File: src/rtl/ws2812_apb_chain_if.sv
`default_nettype none
// +----------------------------------------------------------------------+
// | Module   : ws2812_apb_chain_if                                       |
// | Purpose  : APB3 bus bundle for the WS2812 chain driver               |
// | Revision : 1.0  initial release                                      |
// +----------------------------------------------------------------------+
interface ws2812_apb_chain_if;
   logic        PSEL;
   logic        PENABLE;
   logic        PWRITE;
   logic [31:0] PADDR;
   logic [31:0] PWDATA;
   logic [31:0] PRDATA;
   logic        PREADY;
   logic        PSLVERR;

   modport master (
      output PSEL, PENABLE, PWRITE, PADDR, PWDATA,
      input  PRDATA, PREADY, PSLVERR
   );

   modport slave (
      input  PSEL, PENABLE, PWRITE, PADDR, PWDATA,
      output PRDATA, PREADY, PSLVERR
   );
endinterface
`default_nettype wire

File: src/rtl/ws2812_apb_chain.sv
`default_nettype none
// +----------------------------------------------------------------------+
// | Module   : ws2812_apb_chain                                          |
// | Purpose  : APB3 slave streaming a pixel buffer to a WS2812 LED chain |
// | Revision : 1.0  initial release                                      |
// +----------------------------------------------------------------------+
module ws2812_apb_chain #(
   parameter int NUM_LEDS = 8,
   parameter int T_BIT    = 125,
   parameter int T1H      = 80,
   parameter int T0H      = 40,
   parameter int T_RESET  = 6000
) (
   input  wire                  PCLK,
   input  wire                  PRESET,
   ws2812_apb_chain_if.slave    apb,
   output logic                 LED,
   output logic                 IRQ
);

   // ------------------------------------------------------------------
   // Constants
   // ------------------------------------------------------------------
   localparam int CNT_MAX = (T_BIT > T_RESET) ? T_BIT : T_RESET;
   localparam int CNT_W   = $clog2(CNT_MAX + 1);
   localparam int PIX_W   = (NUM_LEDS > 1) ? $clog2(NUM_LEDS) : 1;

   localparam logic [6:0]       C_LEN_MAX  = 7'(NUM_LEDS);
   localparam logic [9:0]       C_WA_CTRL  = 10'h200;
   localparam logic [9:0]       C_WA_LEN   = 10'h201;
   localparam logic [CNT_W-1:0] C_CNT_ONE  = CNT_W'(1);
   localparam logic [CNT_W-1:0] C_HI1_LAST = CNT_W'(T1H - 1);
   localparam logic [CNT_W-1:0] C_HI0_LAST = CNT_W'(T0H - 1);
   localparam logic [CNT_W-1:0] C_LO1_LAST = CNT_W'(T_BIT - T1H - 1);
   localparam logic [CNT_W-1:0] C_LO0_LAST = CNT_W'(T_BIT - T0H - 1);
   localparam logic [CNT_W-1:0] C_GAP_LAST = CNT_W'(T_RESET - 1);

   typedef enum logic [2:0] {
      ST_IDLE = 3'd0,
      ST_LOAD = 3'd1,
      ST_HIGH = 3'd2,
      ST_LOW  = 3'd3,
      ST_GAP  = 3'd4
   } state_t;

   // ------------------------------------------------------------------
   // State
   // ------------------------------------------------------------------
   state_t           state_q, state_d;
   logic [CNT_W-1:0] cnt_q, cnt_d;
   logic [23:0]      shift_q, shift_d;
   logic [4:0]       bit_idx_q, bit_idx_d;
   logic [6:0]       led_idx_q, led_idx_d;
   logic             led_q;

   logic [23:0]      pixel_q [NUM_LEDS];
   logic [6:0]       len_q;
   logic             ie_q;
   logic             done_q;
   logic             ovr_q;
   logic             start_q;
   logic [31:0]      prdata_q;

   // ------------------------------------------------------------------
   // Address decode and access qualification
   // ------------------------------------------------------------------
   logic [9:0]       w_waddr;
   logic [PIX_W-1:0] w_pix_idx;
   logic             w_is_pix_ok;
   logic             w_is_ctrl;
   logic             w_is_len;
   logic             w_map_ok;
   logic             w_busy;
   logic             w_err;
   logic             w_access;
   logic             w_wr;
   logic             w_start_req;
   logic             w_frame_end;
   logic [6:0]       w_len_wr;
   logic [31:0]      w_rdata;
   logic             w_unused;

   assign w_waddr     = apb.PADDR[11:2];
   assign w_pix_idx   = w_waddr[PIX_W-1:0];
   // Pixel window is everything below 0x800; only the first NUM_LEDS words exist.
   assign w_is_pix_ok = ~w_waddr[9] && (w_waddr < 10'(NUM_LEDS));
   assign w_is_ctrl   = (w_waddr == C_WA_CTRL);
   assign w_is_len    = (w_waddr == C_WA_LEN);
   assign w_map_ok    = w_is_pix_ok | w_is_ctrl | w_is_len;

   // A START accepted but not yet picked up by the FSM already counts as busy.
   assign w_busy      = start_q | (state_q != ST_IDLE);

   assign w_err       = ~w_map_ok | (apb.PWRITE & w_busy & (w_is_pix_ok | w_is_len));
   assign w_access    = apb.PSEL & apb.PENABLE;
   assign w_wr        = w_access & apb.PWRITE & ~w_err;
   assign w_start_req = w_wr & w_is_ctrl & apb.PWDATA[0];
   assign w_frame_end = (state_q == ST_GAP) && (state_d == ST_IDLE);
   assign w_len_wr    = (apb.PWDATA[6:0] > C_LEN_MAX) ? C_LEN_MAX : apb.PWDATA[6:0];

   assign apb.PSLVERR = w_access & w_err;
   assign apb.PREADY  = 1'b1;
   assign apb.PRDATA  = prdata_q;
   assign LED         = led_q;
   assign IRQ         = done_q & ie_q;

   assign w_unused    = ^{apb.PADDR[31:12], apb.PADDR[1:0], apb.PWDATA[31:24]};

   // Read mux; unmapped offsets read as zero.
   always_comb begin
      w_rdata = 32'd0;
      if (w_is_pix_ok) begin
         w_rdata = {8'd0, pixel_q[w_pix_idx]};
      end else if (w_is_ctrl) begin
         w_rdata = {21'd0, ovr_q, done_q, w_busy, 6'd0, ie_q, 1'b0};
      end else if (w_is_len) begin
         w_rdata = {25'd0, len_q};
      end
   end

   // Read data is captured in the setup phase and held through the access phase.
   always_ff @(posedge PCLK) begin
      if (PRESET) begin
         prdata_q <= 32'd0;
      end else if (apb.PSEL & ~apb.PENABLE & ~apb.PWRITE) begin
         prdata_q <= w_rdata;
      end
   end

   // Pixel buffer: written only by successful APB writes.
   always_ff @(posedge PCLK) begin
      if (PRESET) begin
         for (int i = 0; i < NUM_LEDS; i++) begin
            pixel_q[i] <= 24'd0;
         end
      end else if (w_wr & w_is_pix_ok) begin
         pixel_q[w_pix_idx] <= apb.PWDATA[23:0];
      end
   end

   // Control/status: IE, DONE/OVERRUN sticky flags, LEN and the start request.
   always_ff @(posedge PCLK) begin
      if (PRESET) begin
         ie_q    <= 1'b0;
         done_q  <= 1'b0;
         ovr_q   <= 1'b0;
         start_q <= 1'b0;
         len_q   <= C_LEN_MAX;
      end else begin
         start_q <= w_start_req & ~w_busy;
         if (w_wr & w_is_ctrl) begin
            ie_q <= apb.PWDATA[1];
            if (apb.PWDATA[9]) begin
               done_q <= 1'b0;
            end
            if (apb.PWDATA[10]) begin
               ovr_q <= 1'b0;
            end
         end
         if (w_start_req & w_busy) begin
            ovr_q <= 1'b1;
         end
         if (w_start_req & ~w_busy) begin
            done_q <= 1'b0;
         end
         // Hardware set is last so it wins over a simultaneous W1C.
         if (w_frame_end) begin
            done_q <= 1'b1;
         end
         if (w_wr & w_is_len) begin
            len_q <= w_len_wr;
         end
      end
   end

   // Frame sequencer state register; LED follows the next state so it is glitch-free.
   always_ff @(posedge PCLK) begin
      if (PRESET) begin
         state_q   <= ST_IDLE;
         cnt_q     <= '0;
         shift_q   <= 24'd0;
         bit_idx_q <= 5'd0;
         led_idx_q <= 7'd0;
         led_q     <= 1'b0;
      end else begin
         state_q   <= state_d;
         cnt_q     <= cnt_d;
         shift_q   <= shift_d;
         bit_idx_q <= bit_idx_d;
         led_idx_q <= led_idx_d;
         led_q     <= (state_d == ST_HIGH);
      end
   end

   // Frame sequencer next-state: LOAD/HIGH/LOW per bit, GAP latch after the last pixel.
   always_comb begin
      state_d   = state_q;
      cnt_d     = cnt_q + C_CNT_ONE;
      shift_d   = shift_q;
      bit_idx_d = bit_idx_q;
      led_idx_d = led_idx_q;

      case (state_q)
         ST_IDLE: begin
            if (start_q) begin
               state_d   = ST_LOAD;
               led_idx_d = 7'd0;
            end
         end
         ST_LOAD: begin
            shift_d   = pixel_q[led_idx_q[PIX_W-1:0]];
            bit_idx_d = 5'd23;
            state_d   = (len_q == 7'd0) ? ST_GAP : ST_HIGH;
         end
         ST_HIGH: begin
            if (cnt_q == (shift_q[23] ? C_HI1_LAST : C_HI0_LAST)) begin
               state_d = ST_LOW;
            end
         end
         ST_LOW: begin
            if (cnt_q == (shift_q[23] ? C_LO1_LAST : C_LO0_LAST)) begin
               if (bit_idx_q != 5'd0) begin
                  state_d   = ST_HIGH;
                  shift_d   = {shift_q[22:0], 1'b0};
                  bit_idx_d = bit_idx_q - 5'd1;
               end else if (led_idx_q == (len_q - 7'd1)) begin
                  state_d = ST_GAP;
               end else begin
                  state_d   = ST_LOAD;
                  led_idx_d = led_idx_q + 7'd1;
               end
            end
         end
         ST_GAP: begin
            if (cnt_q == C_GAP_LAST) begin
               state_d = ST_IDLE;
            end
         end
         default: begin
            state_d = ST_IDLE;
         end
      endcase

      // Every state times itself from zero.
      if (state_d != state_q) begin
         cnt_d = '0;
      end
   end

endmodule
`default_nettype wire

File: src/flat_wrapper.sv
// flat-port wrapper written by rule: the top's interface ports become plain ports
module ws2812_apb_chain_flat 
#(
   parameter int NUM_LEDS = 8,
   parameter int T_BIT    = 125,
   parameter int T1H      = 80,
   parameter int T0H      = 40,
   parameter int T_RESET  = 6000
)
  (PCLK, PRESET, LED, IRQ, apb_PSEL, apb_PENABLE, apb_PWRITE, apb_PADDR, apb_PWDATA, apb_PRDATA, apb_PREADY, apb_PSLVERR);
  ws2812_apb_chain_if apb_i ();
  input  wire PCLK;
  input  wire PRESET;
  output logic LED;
  output logic IRQ;
  input wire logic [$bits(apb_i.PSEL)-1:0] apb_PSEL;
  input wire logic [$bits(apb_i.PENABLE)-1:0] apb_PENABLE;
  input wire logic [$bits(apb_i.PWRITE)-1:0] apb_PWRITE;
  input wire logic [$bits(apb_i.PADDR)-1:0] apb_PADDR;
  input wire logic [$bits(apb_i.PWDATA)-1:0] apb_PWDATA;
  output wire logic [$bits(apb_i.PRDATA)-1:0] apb_PRDATA;
  output wire logic [$bits(apb_i.PREADY)-1:0] apb_PREADY;
  output wire logic [$bits(apb_i.PSLVERR)-1:0] apb_PSLVERR;
  assign apb_i.PSEL = apb_PSEL;
  assign apb_i.PENABLE = apb_PENABLE;
  assign apb_i.PWRITE = apb_PWRITE;
  assign apb_i.PADDR = apb_PADDR;
  assign apb_i.PWDATA = apb_PWDATA;
  assign apb_PRDATA = apb_i.PRDATA;
  assign apb_PREADY = apb_i.PREADY;
  assign apb_PSLVERR = apb_i.PSLVERR;
  ws2812_apb_chain #(.NUM_LEDS(NUM_LEDS), .T_BIT(T_BIT), .T1H(T1H), .T0H(T0H), .T_RESET(T_RESET)) u_core (.PCLK(PCLK), .PRESET(PRESET), .apb(apb_i), .LED(LED), .IRQ(IRQ));
endmodule
File: config.mk
export PLATFORM = ihp-sg13g2
export DESIGN_NAME = ws2812_apb_chain_flat
export DESIGN_NICKNAME = d
export VERILOG_FILES = /design/src/rtl/ws2812_apb_chain_if.sv /design/src/rtl/ws2812_apb_chain.sv /design/src/flat_wrapper.sv
export SDC_FILE = /design/constraint.sdc
export NUM_CORES = 1
export LEC_CHECK = 0
export ABC_AREA = 1
export BUFFER_PORTS_ARGS = -buffer_cell sg13g2_buf_2
export CAP_MARGIN = 15
export CORE_MARGIN = 18
export CORE_UTILIZATION = 61
export DETAILED_ROUTE_END_ITERATION = 10
export GPL_TIMING_DRIVEN = 0
export PLACE_DENSITY = 0.82
export SYNTH_ARGS = -nofsm -noshare
export SYNTH_HDL_FRONTEND = slang
export SYNTH_SLANG_ARGS = --single-unit
File: constraint.sdc
create_clock -name PCLK -period 1.77 [get_ports PCLK]
set_clock_uncertainty 0.15 [all_clocks]
set_input_delay 0.177 -clock PCLK [delete_from_list [all_inputs] [get_ports PCLK]]
set_output_delay 0.177 -clock PCLK [all_outputs]
set_load 0.05 [all_outputs]
==> run metrics <==
sw frac about 16%; area delta synth->final 23.2%; Synthesis Warnings 1; gr busiest metal Metal2; Tcrit/Tclk final 102%; reg-to-reg slack, setup -0.04 ns; register area share after synthesis about 46%; minimum clock period about 1.8 ns; layout cell share with drive strength beyond 1 10.9%; f_max 553 MHz; Register Area about 14,000 um2; filler cell count slightly above 2k; Gate power share under 10%; Area contributors post-synth dfrbpq_1, nand3_1, o21ai_1, nand2_1, a21oi_1; max_slew headroom 86.3%; DR iter-0 viols ~2.1k; Critical R2R Capture u_core.done_q; Avg Synthesized Cell Area 14.4 um2; global route overflow 0; Metal2 global-route usage approximately two fifths; die area 65,500 um2; Worst R2R Start u_core.state_q[0]; most frequent cell after synthesis nand3_1; max-fanout violation count 0; Crit Path Class flop to flop; Final Core Density 77.0%; crit start category flop; Clk pin slew, worst setup/hold paths 0.02 ns; number of top-level pins 105; synthesis-stage register bit count between 200 and 300; ANT nets after route 0; most frequent cells after synthesis nand3_1, dfrbpq_1, nand2_1; GRT Total Usage 17.0%; Mapped Cells 2,053; VDD IR-drop max 10.0 mV; P_leak 917 nW; # setup viols final 3; Starting Density 62.4%; Switching Power 0.00242 W; Critical Path AT 1.86 ns; Mapped Area 29,500 um2; antenna violations before repair 0; core area 47,300 um2; Post-Route WL a little under 90 mm; Port Buf Inserts 38; drt via density 6.63; area leader, netlist dfrbpq_1; Critical Path RT 1.82 ns; Worst Hold Launch apb_PWDATA[21]; Reg power frac between 50% and 60%; pin count of the biggest net entering global routing 9; Fin. Hold Viols 0; Final HPWL DP ~70 mm; failing checks negative setup slack; clk sink count 280; unique cell type count in the Yosys netlist 37; internal cell power 0.0124 W; max-slew violations 0; end of the worst hold path u_core.pixel_q[2][21]; Metal3 GRT Util 24.8%; Die X-Extent 256 um; Worst Setup Slack, final -0.0382 ns; first-pass GRT wire length 124 mm; Hold Slack around 0.018 ns; nets approximately 2.7k; Hold Path Depth 3; RSZ-0062 raised after global routing yes; Root Buffer buf_8; number of H-tree levels 3; GPL Wtd Cong just over 0.5; Worst Setup End Kind flop; cell depth of the worst flop-to-flop path 17; Max Cap Viol 0; Metal4 Usage GRT 4.88%; Multi-input gate area 13,000 um2; Skew-Pair Late Insertion Delay 0.32 ns; drt pass-1 iters 5; top-area cell type share of the netlist area 46.5%; CTS buffer count 44; ant diodes 0; clk buf depth 3; clock power share between 30% and 40%; Hold WC Path Type primary input to flop; row cnt 57; setup TNS -0.0813 ns; overall power 0.0148 W; worst-path maximum fanout 4; measured slew at the worst slew-check pin 0.344 ns; Die Y approximately 260 um; DRC viols 0; top_reg_cell synth dfrbpq_1; ratio of total power to cell area 407 nW/um2; status complete, but fails checks; CTS tree built; number of global-route vias before repair 16.3k; routed len/inst 33.1 um; tap cells 0; vias 17.5k
cells by family (layout without fill, tap and decap cells):
| kind of cell | after synthesis | in the layout | share of synthesized area (%) |
|---|---|---|---|
| other | 2 | 289 | 0.0492 |
| and+or+nand+nor | 900 | 900 | 26.0 |
| AOI/OAI and AO/OA | 481 | 481 | 15.5 |
| xor gates and xnor gates | 16 | 16 | 0.787 |
| buffers and inverters | 351 | 648 | 9.76 |
| muxes | 23 | 23 | 1.41 |
| DFF | 280 | 280 | 46.5 |
power groups by stage:
stage / Sequential, W / Combinational [W] / Clock, W
2_1_floorplan: 0.00867 / 0.000340 / 0
3_3_place_gp: 0.00866 / 0.000509 / 0
3_5_place_dp: 0.00866 / 0.000573 / 0
4_1_cts: 0.00859 / 0.000582 / 0.00555
5_1_grt: 0.00859 / 0.000670 / 0.00580
6_report: 0.00859 / 0.000627 / 0.00557
worst max-delay path by stage:
stage	startpoint	endpoint	slack (ns)	cells past startpoint
global placement	apb_PADDR[2]	u_core.pixel_q[5][5]	-0.20	13
finish	u_core.state_q[0]	u_core.done_q	-0.04	17
CTS	flop	u_core.shift_q[12]	0.002	11
global route	u_core.state_q[0]	u_core.done_q	-0.14	17
floorplan	apb_PADDR[3]	u_core.pixel_q[2][0]	0.25	13
detailed placement	apb_PADDR[2]	u_core.pixel_q[6][9]	-0.94	15
area by class of cell:
| class | count | area share (%) |
|---|---|---|
| plain buffers | 221 | 6.18 |
| clock buffers | 49 | 5.57 |
| inverters | 125 | 1.95 |
| multi-input cells | 1420 | 35.7 |
| flip-flops and latches | 280 | 37.8 |
| tie cells | 289 | 5.77 |
| repair buffers | 253 | 7.04 |
state kept, by name, summed over array words and instances, names as in the netlist, 3 cells and up, named ones only:
signal,flops
u_core.led_idx_q,7
u_core.pixel_q,192
u_core.apb.PRDATA,24
u_core.len_q,4
u_core.state_q,3
u_core.shift_q,24
u_core.cnt_q,13
u_core.bit_idx_q,5
metal layers:
layer / wire length [um] / vias up
Metal1: - / 8093
Metal2: 37100 / 7736
Metal3: 34800 / 1522
Metal4: 14500 / 132
Metal5: 1050 / -
worst max-delay path, stage by stage, from the launching register on:
cell	delay [ns]
dfrbpq_2	0.20
nor2_2	0.07
nand3b_1	0.11
buf_2	0.11
buf_1	0.07
buf_1	0.07
buf_1	0.08
buf_1	0.08
buf_1	0.08
buf_1	0.07
buf_1	0.08
buf_1	0.07
buf_1	0.06
buf_2	0.08
nand3b_1	0.13
nand3_1	0.06
nor2b_2	0.10
nor2b_1	0.03
placed cells by master, fill, tap and decap left out, drive strengths merged, types with 8 or more instances in the layout:
cell    Yosys  routed
a21o       22      22
a21oi     195     195
a221oi     12      12
a22oi      30      30
buf       226     520
dfrbpq    280     280
inv       125     125
mux2       23      23
nand2     270     270
nand2b     76      76
nand3     447     447
nand4       8       8
nor2       64      64
nor2b      11      11
nor3        9       9
o21ai     222     222
tiehi       1     281
tielo       1       8
xnor2      12      12
metrics by stage:
stage / worst slack (ns) / instances / cell area [um2]
global placement: -0.199 / 2378 / 31900
floorplan: 0.247 / 2340 / 31600
finish: -0.0382 / 2637 / 36400
global route: -0.145 / 2637 / 36400
CTS: 0.00154 / 2605 / 35800
detailed placement: -0.939 / 2540 / 33100
repair_timing:
item	in CTS	in global routing
setup buffers	15	35
hold endpoints to repair	8	0
gates cloned	0	0
resized for setup	117	68
pin swaps	22	41
hold buffers	3	0
setup endpoints to repair	232	211
Note: power is estimated with default switching activity, not from simulation.
